$ cat config.mk
export PLATFORM = ihp-sg13g2
export DESIGN_NAME = slew_ramp_ctrl
export DESIGN_NICKNAME = d
export VERILOG_FILES = /design/src/rtl/slew_ramp_ctrl.sv
export SDC_FILE = /design/constraint.sdc
export NUM_CORES = 1
export LEC_CHECK = 0
export ABC_AREA = 1
export BUFFER_PORTS_ARGS = -buffer_cell sg13g2_buf_2
export CORE_MARGIN = 18
export CORE_UTILIZATION = 30
export DETAILED_ROUTE_END_ITERATION = 8
export GPL_TIMING_DRIVEN = 0
export HOLD_SLACK_MARGIN = 0.12
export PLACE_DENSITY = 0.46
export SLEW_MARGIN = 20
export SYNTH_ARGS = -nofsm -noshare
export SYNTH_HDL_FRONTEND = slang
export SYNTH_SLANG_ARGS = --single-unit
$ cat constraint.sdc
create_clock -name clk -period 4.3 [get_ports clk]
set_clock_uncertainty 0.15 [all_clocks]
set_input_delay 0.86 -clock clk [delete_from_list [all_inputs] [get_ports clk]]
set_output_delay 0.86 -clock clk [all_outputs]
set_load 0.005 [all_outputs]
$ cat src/rtl/slew_ramp_ctrl.sv
// -----------------------------------------------------------------------------
// slew_ramp_ctrl
//
// Slew-rate limited DAC code ramp controller. A start request latches a target
// code, separate maximum rise/fall step sizes, a step period and a settle time.
// The registered DAC code then moves toward the target by at most one step
// every 'period' cycles. It never overshoots the target and never wraps. Once
// the target is reached, the block waits 'settle' cycles and then pulses done.
//
// Ports
//   clk        in   1      single clock, rising edge
//   rst_n      in   1      asynchronous active-low reset
//   start      in   1      one-cycle request; latches target/steps/period/settle
//   abort      in   1      stop immediately; wins over start
//   target     in   WIDTH  code to ramp toward
//   step_up    in   WIDTH  maximum rise per step (0 is treated as 1)
//   step_dn    in   WIDTH  maximum fall per step (0 is treated as 1)
//   period     in   TW     cycles per step (0 is treated as 1)
//   settle     in   TW     settle cycles after the target is reached
//   dac_code   out  WIDTH  registered DAC code
//   busy       out  1      high while ramping or settling
//   done       out  1      one-cycle pulse when a ramp completes
//   dir        out  1      1 = rising, 0 = falling or equal; valid while busy
//
// Optional feature (macro SLEW_RAMP_CTRL_CROSS_EN)
//   cross_thr  in   WIDTH  threshold watched during steps
//   cross_evt  out  1      one-cycle pulse when a step crosses cross_thr
//   cross_dir  out  1      1 = crossed upward, 0 = crossed downward
// -----------------------------------------------------------------------------
module slew_ramp_ctrl #(
  parameter int WIDTH = 12,
  parameter int TW    = 8
) (
  input  logic             clk,
  input  logic             rst_n,
  input  logic             start,
  input  logic             abort,
  input  logic [WIDTH-1:0] target,
  input  logic [WIDTH-1:0] step_up,
  input  logic [WIDTH-1:0] step_dn,
  input  logic [TW-1:0]    period,
  input  logic [TW-1:0]    settle,
`ifdef SLEW_RAMP_CTRL_CROSS_EN
  input  logic [WIDTH-1:0] cross_thr,
  output logic             cross_evt,
  output logic             cross_dir,
`endif
  output logic [WIDTH-1:0] dac_code,
  output logic             busy,
  output logic             done,
  output logic             dir
);

  localparam logic [WIDTH-1:0] ONE_W = WIDTH'(1);
  localparam logic [TW-1:0]    ONE_T = TW'(1);
  localparam logic [TW:0]      ONE_T1 = (TW+1)'(1);

  typedef enum logic [1:0] {
    IDLE   = 2'd0,
    RAMP   = 2'd1,
    SETTLE = 2'd2
  } state_t;

  state_t state;
  state_t next_state;

  // Latched request parameters
  logic [WIDTH-1:0] tgt_q;
  logic [WIDTH-1:0] up_q;
  logic [WIDTH-1:0] dn_q;
  logic [TW-1:0]    per_q;
  logic [TW-1:0]    set_q;

  // Timers
  logic [TW-1:0]    step_tmr;
  logic [TW-1:0]    settle_tmr;

  // Step datapath
  logic [WIDTH:0]        sum_up;
  logic signed [WIDTH:0] diff_dn;
  logic [WIDTH-1:0]      step_next;
  logic [TW-1:0]         per_last;
  logic                  step_fire;
  logic                  reached;
  logic                  settle_end;

  // Step arithmetic is done one bit wider than the code, so a large rise
  // cannot wrap past full scale and a large fall shows up as a negative
  // value instead of an underflow. Each result is then clamped to the target.
  always_comb begin
    sum_up    = {1'b0, dac_code} + {1'b0, up_q};
    diff_dn   = $signed({1'b0, dac_code}) - $signed({1'b0, dn_q});
    step_next = dac_code;
    if (dir) begin
      if (sum_up > {1'b0, tgt_q}) begin
        step_next = tgt_q;
      end else begin
        step_next = sum_up[WIDTH-1:0];
      end
    end else begin
      if (diff_dn < $signed({1'b0, tgt_q})) begin
        step_next = tgt_q;
      end else begin
        step_next = diff_dn[WIDTH-1:0];
      end
    end
  end

  // The step timer runs 0..period-1 and a step fires on the last count.
  // Because the timer is cleared on entry to RAMP, the first step lands
  // exactly 'period' cycles after entry. per_q is never 0 inside RAMP,
  // because start replaces 0 with 1 when it latches the period.
  // settle_end uses TW+1 bits so settle_tmr+1 cannot wrap. It is true
  // immediately for settle values of 0 and 1.
  always_comb begin
    per_last   = per_q - ONE_T;
    step_fire  = (state == RAMP) && (step_tmr == per_last);
    reached    = (step_next == tgt_q);
    settle_end = ({1'b0, settle_tmr} + ONE_T1) >= {1'b0, set_q};
  end

  // State register
  always_ff @(posedge clk or negedge rst_n) begin
    if (!rst_n) begin
      state <= IDLE;
    end else begin
      state <= next_state;
    end
  end

  // Next-state logic. Abort wins over start. Start applies in every state;
  // in SETTLE it acts as a retarget. A start whose target equals the current
  // code goes straight to SETTLE.
  always_comb begin
    next_state = state;
    if (abort) begin
      next_state = IDLE;
    end else if (start) begin
      next_state = (target == dac_code) ? SETTLE : RAMP;
    end else begin
      case (state)
        RAMP: begin
          if (step_fire && reached) begin
            next_state = SETTLE;
          end
        end
        SETTLE: begin
          if (settle_end) begin
            next_state = IDLE;
          end
        end
        default: next_state = IDLE;
      endcase
    end
  end

  // Output logic
  always_comb begin
    busy = (state != IDLE);
  end

  // Datapath registers: latched request, code, timers and the done pulse.
  // An abort holds the code where it is. The code only changes on a step
  // inside RAMP, so IDLE and SETTLE never move it.
  always_ff @(posedge clk or negedge rst_n) begin
    if (!rst_n) begin
      tgt_q      <= '0;
      up_q       <= '0;
      dn_q       <= '0;
      per_q      <= '0;
      set_q      <= '0;
      step_tmr   <= '0;
      settle_tmr <= '0;
      dac_code   <= '0;
      done       <= 1'b0;
      dir        <= 1'b0;
    end else begin
      done <= 1'b0;
      if (abort) begin
        step_tmr   <= '0;
        settle_tmr <= '0;
      end else if (start) begin
        tgt_q      <= target;
        up_q       <= (step_up == '0) ? ONE_W : step_up;
        dn_q       <= (step_dn == '0) ? ONE_W : step_dn;
        per_q      <= (period == '0) ? ONE_T : period;
        set_q      <= settle;
        dir        <= (target > dac_code);
        step_tmr   <= '0;
        settle_tmr <= '0;
      end else begin
        case (state)
          RAMP: begin
            if (step_fire) begin
              dac_code   <= step_next;
              step_tmr   <= '0;
              settle_tmr <= '0;
            end else begin
              step_tmr <= step_tmr + ONE_T;
            end
          end
          SETTLE: begin
            if (settle_end) begin
              done <= 1'b1;
            end else begin
              settle_tmr <= settle_tmr + ONE_T;
            end
          end
          default: begin
            step_tmr   <= '0;
            settle_tmr <= '0;
          end
        endcase
      end
    end
  end

`ifdef SLEW_RAMP_CTRL_CROSS_EN
  // Threshold crossing detector. It checks only the code transition a step
  // actually makes. Upward: old < thr <= new. Downward: old >= thr > new.
  always_ff @(posedge clk or negedge rst_n) begin
    if (!rst_n) begin
      cross_evt <= 1'b0;
      cross_dir <= 1'b0;
    end else begin
      cross_evt <= 1'b0;
      if (!abort && !start && step_fire) begin
        if ((dac_code < cross_thr) && (cross_thr <= step_next)) begin
          cross_evt <= 1'b1;
          cross_dir <= 1'b1;
        end else if ((dac_code >= cross_thr) && (cross_thr > step_next)) begin
          cross_evt <= 1'b1;
          cross_dir <= 1'b0;
        end
      end
    end
  end
`endif

endmodule

==> results of run 1 <==
## cells by family after synthesis
family,synth area share (%)
AO/OA/AOI/OAI,10.2
buffers and inverters,9.31
AND/OR/NAND/NOR,34.3
XOR/XNOR,6.01
flip-flops,37.0
multiplexers,3.10
## cells in the final DEF, fill, tap and decap left out, types with 12 or more instances in the layout
| master | n |
|---|---|
| buf_2 | 80 |
| a22oi_1 | 13 |
| dfrbpq_1 | 84 |
| mux2_1 | 19 |
| nor2_1 | 85 |
| nand2_1 | 196 |
| buf_16 | 17 |
| nor3_1 | 12 |
| a21oi_1 | 35 |
| buf_1 | 60 |
| xnor2_1 | 32 |
| o21ai_1 | 62 |
| nand2_2 | 34 |
| xor2_1 | 14 |
| nand3_1 | 89 |
| inv_1 | 118 |
## layout make-up
type | count | area [µm²] | share of cell area [%]
clock inverter | 12 | 65.3 | 0.509
buffer | 41 | 425 | 3.31
clock buffer | 17 | 749 | 5.84
inverter | 110 | 610 | 4.76
sequential | 84 | 4120 | 32.1
multi-input combinational | 644 | 5960 | 46.5
timing repair buffer | 106 | 896 | 6.99
## worst max-delay path, delay by kind of cell, from the launching register on
kind                   cells  cell delay (ps)
AO/OA/AOI/OAI              3              400
XOR/XNOR                   1              210
flip-flops                 1              230
buffers and inverters      4              510
AND/OR/NAND/NOR           25             1760
## cells in the mapped netlist, drive strengths merged (6+ instances only)
cell | count | area share, %
inv | 110 | 5.5
o21ai | 62 | 5.1
nor2 | 89 | 5.9
a21oi | 39 | 3.4
mux2 | 19 | 3.1
a22oi | 13 | 1.3
nand2 | 230 | 16
xor2 | 14 | 1.8
nor4 | 6 | 0.59
nand3b | 9 | 1.0
buf | 41 | 3.8
nor3 | 12 | 0.98
nand3 | 89 | 7.3
xnor2 | 32 | 4.2
dfrbpq | 84 | 37
nand2b | 14 | 1.3
nor2b | 6 | 0.52
## sequential cells by signal, indices dropped and copies added (netlist names)
register,flops
set_q,8
dn_q,12
state,2
settle_tmr,8
done,1
tgt_q,12
up_q,12
dac_code,12
per_q,8
dir,1
step_tmr,8
## final timing paths
check | from | to | slack [ps] | depth (start not counted)
setup / recovery | dac_code[0]$_DFFE_PN0P_ | state[1]$_DFFE_PN0P_ | 920 | 33
hold / removal | settle_tmr[3]$_DFFE_PN0P_ | settle_tmr[3]$_DFFE_PN0P_ | 140 | 2
setup reg to reg | dac_code[0]$_DFFE_PN0P_ | state[1]$_DFFE_PN0P_ | 920 | 33
hold reg to reg | settle_tmr[3]$_DFFE_PN0P_ | settle_tmr[3]$_DFFE_PN0P_ | 140 | 2
max in group asynchronous | rst_n | set_q[0]$_DFFE_PN0P_ | 2620 | 4
min in group asynchronous | rst_n | up_q[6]$_DFFE_PN0P_ | 790 | 2
## metrics by stage
step,area (µm²),std cells,power (µW),hold slack [ps],util [%]
after detailed placement,12000,985,1890,134,33.1
after CTS,12800,1014,2750,143,35.3
final,12800,1014,2720,142,35.3
after floorplan,11100,879,1670,118,-
after global placement,11700,949,1870,132,32.4
after global routing,12800,1014,2870,157,35.3
## power by group
part | switching, µW | internal [µW]
Clock | 278 | 565
Combinational | 416 | 269
Sequential | 38.0 | 1150
## routing by layer
layer	track usage [%]	part of all wire, %	wire, µm	vias up
Metal5	0	0.32	91	-
Metal4	0.0672	3.7	1050	4
Metal3	12.4	45	12900	109
Metal2	18.1	51	14600	2581
Metal1	-	-	-	3145
==> flow_summary.json, run 1 <==
{
  "drtPass1Iterations": 4,
  "fmax_mhz": 296,
  "critPathMostFrequentCell": "nand2_2",
  "viasPerCell": 5.76,
  "final_hold_viol_count": 0,
  "pin_count": 71,
  "clkSlewWorstSetupHoldPaths_ps": 30,
  "cts_root_buffer": "buf_8",
  "ys_ff_latch": 84,
  "min_period_ps": 3380,
  "grt_pass1_wl_um": 43100,
  "pwr_density_cell_nw_per_um2": 212,
  "timing_worst_setup_path_type": "register to register",
  "avgSynthCellArea_um2": 12.6,
  "port_buffers": 70,
  "clock_latency_ps": 300,
  "end_kind": "register",
  "die_w_um": 228,
  "htree_levels": 4,
  "grt_max_degree": 17,
  "wl_per_cell_um": 28.3,
  "hold_class": "register to register",
  "tightest_slew_ps": 480,
  "slew_headroom_pct": 80.8,
  "setup_viol": 0,
  "core_area_um2": 36300,
  "cts_tree": "done",
  "ys_seq_area_share_pct": 37.0,
  "syn_to_final_growth_pct": 15.4,
  "clockBufferDepth": 2,
  "floorplan.initialDensity_pct": 30.6,
  "antenna_found_initial": 0,
  "wl_um": 28700,
  "fin_ws_ps": 922,
  "post-route-period-util_pct": 78.6,
  "rsz0062_at_grt": "false",
  "hpwl_um": 23600,
  "synth_area_um2": 11100,
  "tapCellCount": 0,
  "leakage_uw": 1.51,
  "synth_nets": 935,
  "slew_viol_final": 0,
  "synth_cell_types": 34,
  "dr_total_vias": 5839,
  "violations": "max-fanout violations",
  "dieArea_um2": 52200,
  "cts_made_buffers": 17,
  "netlist_instances": 879,
  "n_fill_cell": 2494,
  "ir_drop_mv": 8.02,
  "cts.hold.buffers_added": 0,
  "cp.arrival_ps": 3390,
  "synthFlopType": "dfrbpq_1",
  "final.setup.tns_ps": 0,
  "status": "finished, violations left",
  "yosysWarnings": 1,
  "antenna_cells": 0,
  "max_cap_viol_count": 0,
  "numClockSinks": 84,
  "crit_path_start_kind": "register",
  "postCtsSetupBuffers": 0,
  "fanout_violations": 1,
  "rows": 50,
  "drcViolationCount": 0,
  "crit_fanout": 8,
  "slowest_stage": "dfrbpq_1",
  "post_cts_resize_count": 0,
  "preCtsSetupSlack_ps": 932,
  "drive_above_1_share_pct": 15.2,
  "first_iter_violations": 275,
  "first_global_vias": 5999,
  "grt_overflow": 0,
  "fin_nets": 1060,
  "place_congestion": 0.493,
  "ant_nets": 0,
  "worst_ep_required_time_ps": 4310,
  "chipHeight_um": 228,
  "slowest_delay_ps": 230,
  "grtUsageTotal_pct": 7.52
}
No activity file was read; power rests on OpenSTA's default activity.
==> inputs of run 2 (changes only) <==
==> constraint.sdc (replaced) <==
create_clock -name clk -period 3.3 [get_ports clk]
set_clock_uncertainty 0.15 [all_clocks]
set_input_delay 0.66 -clock clk [delete_from_list [all_inputs] [get_ports clk]]
set_output_delay 0.66 -clock clk [all_outputs]
set_load 0.005 [all_outputs]
==> run 2 against run 1 <==
The run still ends with max-fanout violations unresolved. Combinational power grew 36%. Sequential share of layout area shrank 0.37 points. Via count grew 1.5%. Register-to-register slack lost 670 ps. Hold slack is essentially flat. Wire length grew 1.3%. Cell area grew 1.2%. Sequential cell count is the same.
==> flow_summary.json, run 2 (synthesis results as in run 1) <==
{
  "status": "finished, violations left",
  "violations": "max-fanout violations",
  "slowest_delay_ps": 210,
  "grtUsageTotal_pct": 7.54,
  "antenna_cells": 0,
  "place_congestion": 0.493,
  "numClockSinks": 84,
  "tapCellCount": 0,
  "cts_tree": "done",
  "rows": 50,
  "wl_um": 29000,
  "drtPass1Iterations": 5,
  "setup_viol": 0,
  "r2r-end": "state[1]$_DFFE_PN0P_",
  "post-route-period-util_pct": 92.4,
  "antenna_found_initial": 0,
  "clockPowerShare_pct": 30.8,
  "n_fill_cell": 2490,
  "worst_ep_required_time_ps": 3320,
  "chipHeight_um": 228,
  "max_cap_viol_count": 0,
  "placed_cells": 985,
  "min_period_ps": 3050,
  "htree_levels": 4,
  "crit_family": "simple AND/OR/NAND/NOR gates",
  "tightest_slew_ps": 482,
  "floorplan.initialDensity_pct": 30.6,
  "die_w_um": 228,
  "cts_made_buffers": 17,
  "slowest_stage": "dfrbpq_2",
  "port_buffers": 70,
  "drive_above_1_share_pct": 16.1,
  "viasPerCell": 5.75,
  "clock_latency_ps": 300,
  "preCtsSetupSlack_ps": -67.9,
  "fin_ws_ps": 252,
  "syn_to_final_growth_pct": 16.8,
  "fanout_violations": 1,
  "cp_num_buf_inv": 6,
  "internal-power_uw": 2610,
  "fmax_mhz": 328,
  "pwr_density_cell_nw_per_um2": 276,
  "final.setup.tns_ps": 0,
  "fin_nets": 1077,
  "final_common_cell": "nand2_1",
  "crit_fanout": 8,
  "slew_viol_final": 0,
  "ff2ff_path_depth": 35,
  "hp-start": "settle_tmr[3]$_DFFE_PN0P_",
  "hold_class": "register to register",
  "ir_drop_mv": 10.5,
  "clkSlewWorstSetupHoldPaths_ps": 30,
  "wl_per_cell_um": 28.2,
  "ant_nets": 0,
  "cp.arrival_ps": 3060,
  "timing_worst_setup_path_type": "register to register",
  "design_area_um2": 13000,
  "seqPwrFrac_pct": 43.3,
  "pin_count": 71,
  "end_kind": "register",
  "place_area_um2": 12000,
  "critPathMostFrequentCell": "nand2_2",
  "cts_root_buffer": "buf_8",
  "dr_wl_metal4_um": 674,
  "grt_max_degree": 17,
  "r2r-start": "dac_code[0]$_DFFE_PN0P_",
  "wl_metal2_um": 15300,
  "first_iter_violations": 269,
  "grt_overflow": 0,
  "drcViolationCount": 0,
  "r2r_slack_ps": 250,
  "min_path_cells": 2,
  "p_comb_share_pct": 25.9,
  "slew_headroom_pct": 80.8,
  "core_area_um2": 36300,
  "final_cell_mix": "nand2_1, inv_1, nand3_1",
  "p_sw_uw": 971,
  "dr_wl_metal3_um": 13000,
  "fin_util_pct": 35.8,
  "clockBufferDepth": 2,
  "crit_path_start_kind": "register",
  "switching_share_pct": 27.1,
  "dieArea_um2": 52200,
  "first_global_vias": 6014,
  "dr_total_vias": 5924,
  "final_cells": 1031,
  "leakage_uw": 1.50,
  "hpwl_um": 23600,
  "grt_pass1_wl_um": 43200,
  "hold_end": "settle_tmr[3]$_DFFE_PN0P_",
  "final_hold_viol_count": 0
}
==> run 2: per-layer routing <==
| layer | GRT usage [%] | part of all wire [%] |
|---|---|---|
| Metal5 | 0 | 0.069 |
| Metal4 | 0.0672 | 2.3 |
| Metal3 | 12.5 | 45 |
| Metal2 | 18.2 | 53 |
==> run 2: layout make-up <==
cell class / count / area (µm²) / area share, %
clock inverter: 12 / 65.3 / 0.503
timing repair buffer: 123 / 1050 / 8.05
multi-input combinational: 644 / 5970 / 46.0
inverter: 110 / 610 / 4.70
clock buffer: 17 / 749 / 5.77
sequential: 84 / 4120 / 31.7
buffer: 41 / 425 / 3.27
==> run 2: stage by stage <==
step | hold WS (ps) | power [µW]
detailed placement | 134 | 2460
CTS | 143 | 3580
finish | 142 | 3580
floorplan | 118 | 2180
global placement | 132 | 2440
global route | 157 | 3770
==> run 2: what timing repair did <==
item                                    4_1_cts  5_1_grt
resized for setup                             2        7
pin swaps                                     2       10
hold endpoints to repair                      0        0
hold buffers                                  0        0
cloned                                        0        0
setup buffers                                 2       15
endpoints found under the setup margin        2        2
==> run 2: worst max path at each step <==
stage                       startpoint                    to  cells after the start  slack, ps
6_report       dac_code[0]$_DFFE_PN0P_  state[1]$_DFFE_PN0P_                     35        250
5_1_grt        dac_code[0]$_DFFE_PN0P_  state[1]$_DFFE_PN0P_                     34         -6
4_1_cts        dac_code[0]$_DFFE_PN0P_  state[1]$_DFFE_PN0P_                     33        0.2
3_5_place_dp   dac_code[0]$_DFFE_PN0P_  state[0]$_DFFE_PN0P_                     33        -70
3_3_place_gp   dac_code[0]$_DFFE_PN0P_  state[1]$_DFFE_PN0P_                     31        170
2_1_floorplan  dac_code[0]$_DFFE_PN0P_  state[0]$_DFFE_PN0P_                     32        820
==> run 2: worst min-delay path, stage by stage (launching register included) <==
cell	delay, ps
dfrbpq_1	180
nand2_1	40
o21ai_1	40
==> run 2: power by group through the flow <==
stage          clock network (µW)  logic [µW]  registers, µW
6_report                     1100         930           1550
5_1_grt                      1170        1040           1560
4_1_cts                      1130         906           1550
3_5_place_dp                    0         897           1560
3_3_place_gp                    0         873           1560
2_1_floorplan                   0         631           1550
